### src/rtl/gps_if_pkg.sv
// gps_if_monitor shared types and constants.
// State encoding, readout word indices, WIN_BITS bounds.
package gps_if_pkg;

  typedef enum logic [1:0] {
    IDLE,
    RUN,
    DONE
  } state_t;

  localparam logic [1:0] IDX_IS = 2'd0;
  localparam logic [1:0] IDX_IM = 2'd1;
  localparam logic [1:0] IDX_QS = 2'd2;
  localparam logic [1:0] IDX_QM = 2'd3;

  localparam int WIN_BITS_MIN = 4;
  localparam int WIN_BITS_MAX = 15;

endpackage

### src/rtl/gps_sync2.sv
// Two-flop synchronizer for one asynchronous bit.
// Async active-low reset clears both stages.
module gps_sync2 (
  input  logic clk,
  input  logic rst_n,
  input  logic d,
  output logic q
);

  logic s1;

  // capture stage then settle stage
  always_ff @(posedge clk or negedge rst_n) begin
    if (!rst_n) begin
      s1 <= 1'b0;
      q  <= 1'b0;
    end else begin
      s1 <= d;
      q  <= s1;
    end
  end

endmodule

### src/rtl/gps_if_monitor.sv
// Front-end sample conditioning and occupancy windows.
// Syncs 2-bit ADC I/Q, counts sign/mag ones per window.
module gps_if_monitor
  import gps_if_pkg::*;
#(
  parameter int WIN_BITS = 12
) (
  input  logic        clk,
  input  logic        rst_n,
  input  logic        I_sign_a,
  input  logic        I_mag_a,
  input  logic        Q_sign_a,
  input  logic        Q_mag_a,
  output logic        I_sign,
  output logic        I_mag,
  output logic        Q_sign,
  output logic        Q_mag,
  input  logic        win_start,
  input  logic        rd,
  output logic        busy,
  output logic        done,
  output logic [15:0] dout
);

  localparam int CW = WIN_BITS + 1;
  localparam logic [WIN_BITS-1:0] LAST = '1;

  if (WIN_BITS < WIN_BITS_MIN || WIN_BITS > WIN_BITS_MAX) begin : g_bad_win
    $error("gps_if_monitor: WIN_BITS out of range");
  end

  logic s_is, s_im, s_qs, s_qm;

  gps_sync2 u_sync_is (.clk(clk), .rst_n(rst_n), .d(I_sign_a), .q(s_is));
  gps_sync2 u_sync_im (.clk(clk), .rst_n(rst_n), .d(I_mag_a),  .q(s_im));
  gps_sync2 u_sync_qs (.clk(clk), .rst_n(rst_n), .d(Q_sign_a), .q(s_qs));
  gps_sync2 u_sync_qm (.clk(clk), .rst_n(rst_n), .d(Q_mag_a),  .q(s_qm));

  // output register after the synchronizers
  always_ff @(posedge clk or negedge rst_n) begin
    if (!rst_n) begin
      I_sign <= 1'b0;
      I_mag  <= 1'b0;
      Q_sign <= 1'b0;
      Q_mag  <= 1'b0;
    end else begin
      I_sign <= s_is;
      I_mag  <= s_im;
      Q_sign <= s_qs;
      Q_mag  <= s_qm;
    end
  end

  state_t state_q, state_d;

  // state register
  always_ff @(posedge clk or negedge rst_n) begin
    if (!rst_n) state_q <= IDLE;
    else        state_q <= state_d;
  end

  logic [WIN_BITS-1:0] smp_q;

  // next state; a restart always beats the final edge
  always_comb begin
    state_d = state_q;
    unique case (state_q)
      IDLE:    if (win_start) state_d = RUN;
      RUN:     if (!win_start && smp_q == LAST) state_d = DONE;
      DONE:    if (win_start) state_d = RUN;
      default: state_d = IDLE;
    endcase
  end

  assign busy = (state_q == RUN);
  assign done = (state_q == DONE);

  logic [CW-1:0] cnt_is, cnt_im, cnt_qs, cnt_qm;

  // window counters; restart cycle's sample is dropped
  always_ff @(posedge clk or negedge rst_n) begin
    if (!rst_n) begin
      cnt_is <= '0;
      cnt_im <= '0;
      cnt_qs <= '0;
      cnt_qm <= '0;
      smp_q  <= '0;
    end else if (win_start) begin
      cnt_is <= '0;
      cnt_im <= '0;
      cnt_qs <= '0;
      cnt_qm <= '0;
      smp_q  <= '0;
    end else if (state_q == RUN) begin
      cnt_is <= cnt_is + CW'(I_sign);
      cnt_im <= cnt_im + CW'(I_mag);
      cnt_qs <= cnt_qs + CW'(Q_sign);
      cnt_qm <= cnt_qm + CW'(Q_mag);
      smp_q  <= smp_q + WIN_BITS'(1);
    end
  end

  logic [1:0] rd_ptr;

  // readout pointer; win_start takes priority over rd
  always_ff @(posedge clk or negedge rst_n) begin
    if (!rst_n)         rd_ptr <= IDX_IS;
    else if (win_start) rd_ptr <= IDX_IS;
    else if (rd)        rd_ptr <= rd_ptr + 2'd1;
  end

  // live readout mux, zero-extended to 16 bits
  always_comb begin
    dout = '0;
    unique case (rd_ptr)
      IDX_IS:  dout[CW-1:0] = cnt_is;
      IDX_IM:  dout[CW-1:0] = cnt_im;
      IDX_QS:  dout[CW-1:0] = cnt_qs;
      IDX_QM:  dout[CW-1:0] = cnt_qm;
      default: dout = '0;
    endcase
  end

endmodule

### config.mk
export PLATFORM = asap7
export DESIGN_NAME = gps_if_monitor
export DESIGN_NICKNAME = d
export VERILOG_FILES = /design/src/rtl/gps_if_pkg.sv /design/src/rtl/gps_sync2.sv /design/src/rtl/gps_if_monitor.sv
export SDC_FILE = /design/constraint.sdc
export NUM_CORES = 1
export LEC_CHECK = 0
export ABC_AREA = 1
export ABC_CLOCK_PERIOD_IN_PS = 450
export BUFFER_PORTS_ARGS = -buffer_cell BUFx3_ASAP7_75t_R
export CAP_MARGIN = 20
export CORE_MARGIN = 1
export CORE_UTILIZATION = 55
export CORNER = BC
export CTS_BUF_LIST = BUFx16f_ASAP7_75t_R
export DETAILED_ROUTE_END_ITERATION = 10
export PLACE_DENSITY = 0.76
export SLEW_MARGIN = 30
export SYNTH_ARGS = -nofsm -noshare
export SYNTH_HDL_FRONTEND = slang
export SYNTH_HIERARCHICAL = 1
export SYNTH_MINIMUM_KEEP_SIZE = 0
export SYNTH_SLANG_ARGS = --single-unit
### constraint.sdc
# times in ps, capacitances in fF
create_clock -name clk -period 450 [get_ports clk]
set_input_delay 0 -clock clk [delete_from_list [all_inputs] [get_ports clk]]
set_output_delay 0 -clock clk [all_outputs]
set_load 5 [all_outputs]
### asap7_excerpts/config.mk
# From asap7/config.mk (excerpt)
# A value set with ?= is a default, which the design's own settings replace.
export DONT_USE_CELLS          = *x1p*_ASAP7* *xp*_ASAP7*
export DONT_USE_CELLS          += SDF* ICG*
export IO_PLACER_H             ?= M4
export IO_PLACER_V             ?= M5
export PLACE_DENSITY ?= 0.60
export MIN_ROUTING_LAYER       ?= M2
export MIN_CLK_ROUTING_LAYER   ?= M4
export MAX_ROUTING_LAYER       ?= M7
### asap7_excerpts/tech.lef
# From asap7/lef/asap7_tech_1x_201209.lef (excerpt)
LAYER M1
  TYPE ROUTING ;
  DIRECTION VERTICAL ;
  PITCH 0.036 ;
  WIDTH 0.018 ;
END M1
LAYER M2
  TYPE ROUTING ;
  DIRECTION HORIZONTAL ;
  WIDTH 0.018 ;
  PITCH 0.045 0.036 ;
END M2
LAYER M3
  TYPE ROUTING ;
  DIRECTION VERTICAL ;
  PITCH 0.036 ;
  WIDTH 0.018 ;
END M3
LAYER M4
  TYPE ROUTING ;
  DIRECTION HORIZONTAL ;
  PITCH 0.048 ;
  WIDTH 0.024 ;
END M4
LAYER M5
  TYPE ROUTING ;
  DIRECTION VERTICAL ;
  PITCH 0.048 ;
  WIDTH 0.024 ;
END M5
LAYER M6
  TYPE ROUTING ;
  DIRECTION HORIZONTAL ;
  PITCH 0.064 ;
  WIDTH 0.032 ;
END M6
LAYER M7
  TYPE ROUTING ;
  DIRECTION VERTICAL ;
  PITCH 0.064 ;
  WIDTH 0.032 ;
  TYPE ROUTING ;
  DIRECTION VERTICAL ;
END M7
# From asap7/lef/asap7sc7p5t_28_R_1x_220121a.lef (excerpt)
SITE asap7sc7p5t
  CLASS CORE ;
  SIZE 0.054 BY 0.270 ;
END asap7sc7p5t
### asap7_excerpts/setRC.tcl
# From asap7/setRC.tcl (excerpt)
# Resistance in kohm and capacitance in fF, per um of wire. Final timing uses extracted values instead.
set_layer_rc -layer M2 -resistance 4.62311E-02 -capacitance 1.84542E-01
set_layer_rc -layer M3 -resistance 3.63251E-02 -capacitance 1.53955E-01
set_layer_rc -layer M4 -resistance 2.03083E-02 -capacitance 1.89434E-01
set_layer_rc -layer M5 -resistance 1.93005E-02 -capacitance 1.71593E-01
set_layer_rc -layer M6 -resistance 1.18619E-02 -capacitance 1.76146E-01
set_layer_rc -layer M7 -resistance 1.25311E-02 -capacitance 1.47030E-01
set_wire_rc -signal -resistance 3.23151E-02 -capacitance 1.73323E-01
set_wire_rc -clock -resistance 5.13971E-02 -capacitance 1.44549E-01
### asap7_excerpts/cells.lib
/* An excerpt, not the whole library; the values are those that the flow read. It holds, for a
   selection of cell families, the type with the most instances after synthesis. Some cells of the
   worst setup path after layout are included. Some of that path's arcs have their delay table, with
   only the index points near the path's slews and loads. Units and nominal conditions, the same in
   each file, are given once. Everything else is left out. */
/* asap7/lib/NLDM/asap7sc7p5t_INVBUF_RVT_FF_nldm_220122.lib.gz */
library (asap7sc7p5t_INVBUF_RVT_FF_nldm_211120) {
  delay_model : table_lookup;
  capacitive_load_unit (1,ff);
  leakage_power_unit : "1pW";
  time_unit : "1ps";
  voltage_unit : "1V";
  nom_temperature : 0;
  nom_voltage : 0.77;
  operating_conditions (PVT_0P77V_0C) {
    process : 1;
    temperature : 0;
    voltage : 0.77;
  }
  cell (INVx1_ASAP7_75t_R) {
    area : 0.04374;
    leakage_power () {
      value : 32.6162;
    }
    pin (Y) {
      direction : output;
      function : "!A";
    }
    pin (A) {
      direction : input;
      capacitance : 0.683716;
      rise_capacitance : 0.683678;
      fall_capacitance : 0.683716;
    }
  }
}
/* asap7/lib/NLDM/asap7sc7p5t_OA_RVT_FF_nldm_211120.lib.gz */
library (asap7sc7p5t_OA_RVT_FF_nldm_211120) {
  lu_table_template (delay_template_7x7_x1) {
    variable_1 : input_net_transition;
    variable_2 : total_output_net_capacitance;
  }
  cell (OA211x2_ASAP7_75t_R) {
    area : 0.11664;
    pin (Y) {
      direction : output;
      function : "(A1 * B * C) + (A2 * B * C)";
      timing () {
        related_pin : "A1";
        timing_sense : positive_unate;
        timing_type : combinational;
        cell_rise (delay_template_7x7_x1) {
          index_1 ("10, 20");
          index_2 ("1.44, 2.88, 5.76");
          values ( \
            "20.7787, 23.5675, 28.3545", \
            "23.5121, 26.3686, 31.1376" \
          );
        }
      }
    }
    pin (A1) {
      direction : input;
      capacitance : 0.541166;
      rise_capacitance : 0.536639;
      fall_capacitance : 0.541166;
    }
    pin (A2) {
      direction : input;
      capacitance : 0.570419;
      rise_capacitance : 0.570067;
      fall_capacitance : 0.570419;
    }
    pin (B) {
      direction : input;
      capacitance : 0.437017;
      rise_capacitance : 0.437017;
      fall_capacitance : 0.430291;
    }
    pin (C) {
      direction : input;
      capacitance : 0.447261;
      rise_capacitance : 0.447261;
      fall_capacitance : 0.439142;
    }
  }
}
/* asap7/lib/NLDM/asap7sc7p5t_SIMPLE_RVT_FF_nldm_211120.lib.gz */
library (asap7sc7p5t_SIMPLE_RVT_FF_nldm_250407) {
  lu_table_template (delay_template_7x7) {
    variable_1 : input_net_transition;
    variable_2 : total_output_net_capacitance;
  }
  cell (AND3x1_ASAP7_75t_R) {
    area : 0.08748;
    pin (Y) {
      direction : output;
      function : "(A * B * C)";
      timing () {
        related_pin : "A";
        timing_sense : positive_unate;
        timing_type : combinational;
        cell_rise (delay_template_7x7) {
          index_1 ("20, 40, 80");
          index_2 ("0.72, 1.44, 2.88");
          values ( \
            "19.8466, 22.4517, 26.9087", \
            "23.2598, 25.891, 30.4629", \
            "28.0943, 30.7526, 35.2763" \
          );
        }
      }
    }
    pin (A) {
      direction : input;
      capacitance : 0.653322;
      rise_capacitance : 0.652422;
      fall_capacitance : 0.653322;
    }
    pin (B) {
      direction : input;
      capacitance : 0.612447;
      rise_capacitance : 0.612447;
      fall_capacitance : 0.601276;
    }
    pin (C) {
      direction : input;
      capacitance : 0.645417;
      rise_capacitance : 0.645417;
      fall_capacitance : 0.633478;
    }
  }
  cell (NAND2x1_ASAP7_75t_R) {
    area : 0.08748;
    cell_leakage_power : 73.0228;
    leakage_power () {
      value : 73.0228;
    }
    pin (Y) {
      direction : output;
      function : "(!A) + (!B)";
    }
    pin (A) {
      direction : input;
      capacitance : 1.07898;
      rise_capacitance : 1.07898;
      fall_capacitance : 1.04531;
    }
    pin (B) {
      direction : input;
      capacitance : 1.08055;
      rise_capacitance : 1.07894;
      fall_capacitance : 1.08055;
    }
  }
  cell (NOR2x1_ASAP7_75t_R) {
    area : 0.08748;
    cell_leakage_power : 45.8729;
    leakage_power () {
      value : 45.8729;
    }
    pin (Y) {
      direction : output;
      function : "(!A * !B)";
    }
    pin (A) {
      direction : input;
      capacitance : 1.08944;
      rise_capacitance : 1.05275;
      fall_capacitance : 1.08944;
    }
    pin (B) {
      direction : input;
      capacitance : 1.10419;
      rise_capacitance : 1.10419;
      fall_capacitance : 1.10223;
    }
  }
  cell (NOR2x2_ASAP7_75t_R) {
    area : 0.1458;
    pin (Y) {
      direction : output;
      function : "(!A * !B)";
      timing () {
        related_pin : "B";
        timing_sense : negative_unate;
        timing_type : combinational;
        cell_fall (delay_template_7x7) {
          index_1 ("80, 160");
          index_2 ("5.76, 11.52, 23.04, 46.08");
          values ( \
            "26.023, 37.358, 54.6758, 82.4575", \
            "33.7411, 48.7668, 71.5415, 106.529" \
          );
        }
      }
    }
    pin (A) {
      direction : input;
      capacitance : 2.10831;
      rise_capacitance : 2.03878;
      fall_capacitance : 2.10831;
    }
    pin (B) {
      direction : input;
      capacitance : 2.22658;
      rise_capacitance : 2.22658;
      fall_capacitance : 2.22236;
    }
  }
}
/* asap7/lib/NLDM/asap7sc7p5t_SEQ_RVT_FF_nldm_220123.lib */
library (asap7sc7p5t_SEQ_RVT_FF_nldm_220123) {
  lu_table_template (delay_template_7x7) {
    variable_1 : input_net_transition;
    variable_2 : total_output_net_capacitance;
  }
  cell (DFFASRHQNx1_ASAP7_75t_R) {
    area : 0.37908;
    leakage_power () {
      value : 190.671;
    }
    pin (QN) {
      direction : output;
      function : "IQN";
      timing () {
        related_pin : "CLK";
        timing_sense : non_unate;
        timing_type : rising_edge;
        cell_rise (delay_template_7x7) {
          index_1 ("5, 10");
          index_2 ("5.76, 11.52");
          values ( \
            "55.9834, 72.4464", \
            "57.5094, 74.0094" \
          );
        }
      }
    }
    pin (CLK) {
      direction : input;
      capacitance : 0.503152;
      rise_capacitance : 0.503152;
      fall_capacitance : 0.502958;
    }
    pin (D) {
      direction : input;
      capacitance : 0.623429;
      rise_capacitance : 0.623429;
      fall_capacitance : 0.620511;
    }
    pin (RESETN) {
      direction : input;
      capacitance : 0.802909;
      rise_capacitance : 0.802909;
      fall_capacitance : 0.800303;
    }
    pin (SETN) {
      direction : input;
      capacitance : 1.16446;
      rise_capacitance : 1.16211;
      fall_capacitance : 1.16446;
    }
    ff (IQN,IQNN) {
      clear : "!SETN";
      clocked_on : "CLK";
      next_state : "!D";
      preset : "!RESETN";
    }
  }
}
Word-level counts from Yosys, hierarchy flattened
Index checks and enable logic that the tools add are counted.

word-level totals
  register bits = 80
  latch bits = 0
  memory bits (writable) = 0
  ROM bits = 0
  input bits = 8
  output and inout port bits = 22
  logic and storage cells = 57
  memories = 0

cells by class
  $add $sub $neg = 6
  $mul = 0
  div/mod/pow operators = 0
  $lt $le $gt $ge = 0
  equality and inequality tests = 8
  shifts and indexed selects = 0
  muxes and demuxes = 16
  bitwise operators = 0
  reduce and logical (&&, ||, !) cells = 8

operators by type and width
  operator                 count
  $mux W13                 8
  $add A13 B1 Y13          4
  $pmux W13 S4             1
  $mux W12                 2
  $add A12 B1 Y12 const B  1
  $eq A12 B12 Y1 const B   1
  $mux W2                  4
  $eq A2 B2 Y1 const B     3
  $eq A2 B1 Y1 const B     2
  $logic_not A2 Y1         2
  $ne A2 B1 Y1 const B     2
  $pmux W2 S2              1
  $reduce_bool A2 Y1       2
  $add A2 B1 Y2 const B    1
  $reduce_and A2 Y1        1
  $reduce_or A2 Y1         1
  $logic_and A1 B1 Y1      1
  $logic_not A1 Y1         1

Logic depth before layout (Yosys ltp)
  depth after elaboration = 4
  gate-level depth with buffers = 8
  depth with buffers taken out = 8

By module
Netlist, hierarchy kept.

by module, submodules not included
  module          instances  cells each  area an instance (um^2)  sequential area each (um^2)
  gps_if_monitor  1          508         68.059                   27.294
  gps_sync2       4          5           0.948                    0.758

Least setup slack after synthesis
OpenSTA, ideal clock, no wires.

  path kind = register to register
  start point = register state_q[1]
  end point = register cnt_qm[10]
  setup time = 14.8 ps
  arrival time = 163.4 ps
  data required time = 435.2 ps
  path slack = 271.8 ps
  cell stages (with the launch flop) = 9
  buffers on the path = 0
  clock period less this slack = 178.2 ps
  path through = DFFASRHQNx1 INVx4 NOR2x2 NAND2x2 NOR2x2 NAND2x2 NOR2x2 AO21x1 NOR2x2

between the ends
  word-level cells in the longest chain between the ends = 2

ends and longest elaborated chain
  item                          RTL line              text
  start: declaration            gps_if_monitor.sv:54  state_t state_q, state_d;
  start signal: assignment      gps_if_monitor.sv:59  else state_q <= state_d;
  $eq A2 B1 Y1                  gps_if_monitor.sv:94  end else if (state_q == RUN) begin
  $reduce_bool A2 Y1 (no line)  --
  end signal: assignment        gps_if_monitor.sv:98  cnt_qm <= cnt_qm + CW'(Q_mag);
  end: declaration              gps_if_monitor.sv:78  logic [CW-1:0] cnt_is, cnt_im, cnt_qs, cnt_qm;

Every way passes these cells.
A chain may end at the register's enable or synchronous reset.

Worst setup path after layout
  start point = register state_q[1]
  end point = register smp_q[3]

between the ends
  word-level cells in the longest chain between the ends = 2

ends and longest elaborated chain
  item                          RTL line              text
  $eq A2 B1 Y1                  gps_if_monitor.sv:94
  $reduce_bool A2 Y1 (no line)  --
  end signal: assignment        gps_if_monitor.sv:99  smp_q <= smp_q + WIN_BITS'(1);
  end: declaration              gps_if_monitor.sv:62  logic [WIN_BITS-1:0] smp_q;

Every way passes these cells.

Use of the excerpt's cells after synthesis
cells by type
  library cell      count  area (um^2)
  INVx1             85     3.718
  DFFASRHQNx1       80     30.326
  NOR2x1            66     5.774
  NAND2x1           47     4.112
  AND3x1            38     3.324
  NOR2x2            10     1.458
  OA211x2           5      0.583
  other types (32)  197    22.555
  all cells         528    71.850

Worst setup path after layout, arc by arc
Loads are pin plus wire capacitance. Wire resistance can move a delay away from a plain table lookup.

start of the path
  path kind = register to register
  clock arrival at the launching flip-flop = 37.4 ps

arc by arc
  library cell  timing arc  edges       wire delay to the input (ps)  input slew (ps)  fanout  output load (fF)  arc delay (ps)  output arrival (ps)
  DFFASRHQNx1   CLK->QN     rise->rise  0.0                           9.4              3       5.97              57.8            95.2
  INVx4         A->Y        rise->fall  0.4                           45.8             3       3.81              10.4            106.0
  NOR2x2        B->Y        fall->rise  0.3                           14.2             31      31.43             44.3            150.5
  NOR2x2        B->Y        rise->fall  8.8                           106.2            19      22.99             56.6            215.9
  INVx2         A->Y        fall->rise  5.3                           84.6             5       6.09              29.5            250.7
  AND3x1        A->Y        rise->rise  0.2                           37.6             2       1.41              25.4            276.2
  OA211x2       A1->Y       rise->rise  0.1                           13.7             1       0.69              20.3            296.6

at the end point
  arrival time = 296.6 ps
  data required time = 473.3 ps
  path slack = 176.7 ps

==> results_dict.tcl <==
set metrics [dict create \
    synth_xor_area_share_pct 0 \
    cts_max_level 3 \
    critPathTopFamily "simple AND/OR/NAND/NOR gates" \
    synth_cell_types 39 \
    fin_crit_ps 273 \
    drt_first_iter_violations 90 \
    synth-seq-area-share_pct 42.2 \
    grtUsageTotal_pct 9.90 \
    worstPathArrival_ps 297 \
    root_buffer "BUFx16f" \
    clk_latency_ps 38 \
    cellLeakagePower_nw 38.8 \
    grt.overflow.total 0 \
    ant_nets 0 \
    die_area_sq_um 180 \
    rsz0062_at_grt "no" \
    place_hpwl_um 1010 \
    wl_per_cell_um 1.91 \
    end_kind "flip-flop" \
    routed_wl_um 1400 \
    dr.pass1.iters 4 \
    rrSetupSlack_ps 177 \
    num_vias 4956 \
    nNetsFinal 657 \
    core_sq_um 129 \
    power.density_mw_per_mm2 6640 \
    outcome "complete, no violations" \
    ir_drop_mv 3.87 \
    initial_core_util_pct 55.6 \
    worst_hold_slack_ps 4.08 \
    final-max-slew-violation-count 0 \
    drc_errors 0 \
    yosys-top-cells-area "DFFASRHQNx1, NOR2x1, NAND2x1" \
    postCtsSetupRepairBufs 0 \
    synth_comb_area_leader "simple AND/OR/NAND/NOR gates" \
    yosys_warnings 36 \
    synth_top_area_share_pct 42.2 \
    setup_viol 0 \
    synth-simple-area-share_pct 30.6 \
    drive_above_1_share_pct 20.2 \
    grt_pass1_vias 4728 \
    ios 30 \
    required_ps 473 \
    avgSynthCellArea_sq_um 0.136 \
    cts_tree "done" \
    path_common_cell "NOR2x2" \
    synthAdderAreaFrac_pct 0 \
    synthFlopType "DFFASRHQNx1" \
    critical_path.max_stage_delay_ps 58 \
    die_y_um 13.4 \
    cts.sinks 80 \
    syn_inst 528 \
    worstMarginPinSlew_ps 214 \
    worst-path-buf-inv 2 \
    yosysMostFrequentCell "INVx1" \
    startpoint_type "flip-flop" \
    path_cells "INVx4 > NOR2x2 > NOR2x2 > INVx2 > AND3x1 > OA211x2" \
    cts.reportedPaths.clkPinSlew_ps 9 \
    gp_congestion 0.571 \
    areaGrowthSynthToFinish_pct 16.9 \
    antenna_cells 0 \
    synth_async_sr_flop_share_pct 100 \
    cts_buffers 9 \
    max_cap_violations 0 \
    critical_path.max_fanout 31 \
    ys_seq_elements 80 \
    synth_top_area_cell "DFFASRHQNx1" \
    hold_path_class "in -> reg" \
    numPortBuffers 26 \
    finalCritPeriodShare_pct 60.7 \
    finalClockSkew_ps 2.92 \
    hold_violations 0 \
    grt_max_degree 36 \
    synthTopCellsByCount "INVx1, DFFASRHQNx1, NOR2x1, NAND2x1, AND3x1" \
    grt_pass1_wl_um 2260 \
    detail_route.vias_per_cell 6.73 \
    synth_compound_area_share_pct 18.2 \
    cpMaxStageDelayCell "DFFASRHQNx1" \
    fin_tns_setup_ps 0 \
    clock.fmax_ghz 3.66 \
    clockBufferDepth 2 \
    syn-cell-area_sq_um 71.9 \
    num_rows 42 \
    critPathKind "reg -> reg" \
    die_w_um 13.4 \
    relSlewSlack_pct 33.2 \
]
## registers in the layout, summed over array words and instances (netlist names)
register	count
rd_ptr	2
u_sync_qm/s1	1
u_sync_is/s1	1
I_sign	1
Q_mag	1
cnt_qm	13
u_sync_is/q	1
u_sync_qs/q	1
smp_q	12
Q_sign	1
u_sync_im/q	1
state_q	2
cnt_qs	13
I_mag	1
u_sync_qm/q	1
cnt_is	13
u_sync_im/s1	1
cnt_im	13
u_sync_qs/s1	1
## metrics by stage
stage               util [%]  power (mW)  setup WS (ps)  cells  instance area, sq um
CTS                     65.0       0.560            185    736                  84.0
global placement        60.7       0.246            192    697                  78.4
global route            65.0       0.572            171    736                  84.0
detailed placement      61.2       0.249            186    699                  79.0
finish                  65.0       0.558            177    736                  84.0
floorplan                  -       0.233            272    605                  75.2
## cells by family after synthesis
kind of cell           Yosys count
AOI/OAI and AO/OA              108
buffers and inverters          116
DFF                             80
other                            6
and+or+nand+nor                218
## cell usage in the layout, fill, tap and decap left out, types with 10 or more instances in the layout
cell type    Yosys  routed
TIEHIx1          5      80
OA21x2          10      10
NAND3x1         11      11
NOR2x1          66      66
BUFx2           13      23
NAND2x1         47      47
AND3x1          38      38
BUFx16f          0      11
AO22x1          14      14
OAI21x1         25      25
AND2x2          17      17
INVx3            8      10
NOR2x2          10      10
DFFASRHQNx1     80      80
BUFx3            2      27
AO21x1          17      17
AO221x1         13      13
INVx1           85      85
## worst register-to-register path: cells and delay by family (launching register included)
kind	cells	stage delay, ps
AND/OR/NAND/NOR	3	135
flip-flops	1	58
buffers and inverters	2	46
AO/OA/AOI/OAI	1	20
## worst paths after layout
kind / cells after the start / startpoint / to
worst max-delay path: 6 / state_q[1] / smp_q[3]
worst min-delay path: 3 / win_start / smp_q[5]
worst max register to register: 6 / state_q[1] / smp_q[3]
worst min register to register: 1 / u_sync_is/s1 / u_sync_is/q
max in group asynchronous: 5 / rst_n / cnt_qs[11]
min in group asynchronous: 5 / rst_n / I_mag
## report_power, final
part | switching, mW | total (mW) | internal, mW
combinational | 0.0409 | 0.0660 | 0.0251
sequential | 0.00943 | 0.185 | 0.176
clock | 0.119 | 0.306 | 0.188
total | 0.169 | 0.558 | 0.389
## final cells by class
type                            count  area [sq um]
Fill cell                         704          45.2
Clock buffer                        9          2.89
Inverter                           97          4.56
Tie cell                           83          3.63
Clock inverter                      5         0.423
Tap cell                           84          2.45
Timing Repair Buffer               52          4.68
Sequential cell                    80          30.3
Multi-Input combinational cell    326          35.1
## timing repair
item	4_1_cts	5_1_grt
hold buffers	23	0
endpoints found under the hold margin	91	0
resized for setup	0	0
setup endpoints to repair	0	0
## routing by layer
layer  up-vias  global-route usage, %  share of wire, %  routed length [um]
M7           -                      0                 0                   0
M6           0                      0                 0                   0
M5           0                   3.11               2.6                  36
M4          37                   1.73               8.3                 117
M3         279                   21.3                53                 747
M2        2766                   22.1                36                 502
M1        1874                      -                 -                   -
Power figures use the tool's default switching activity.
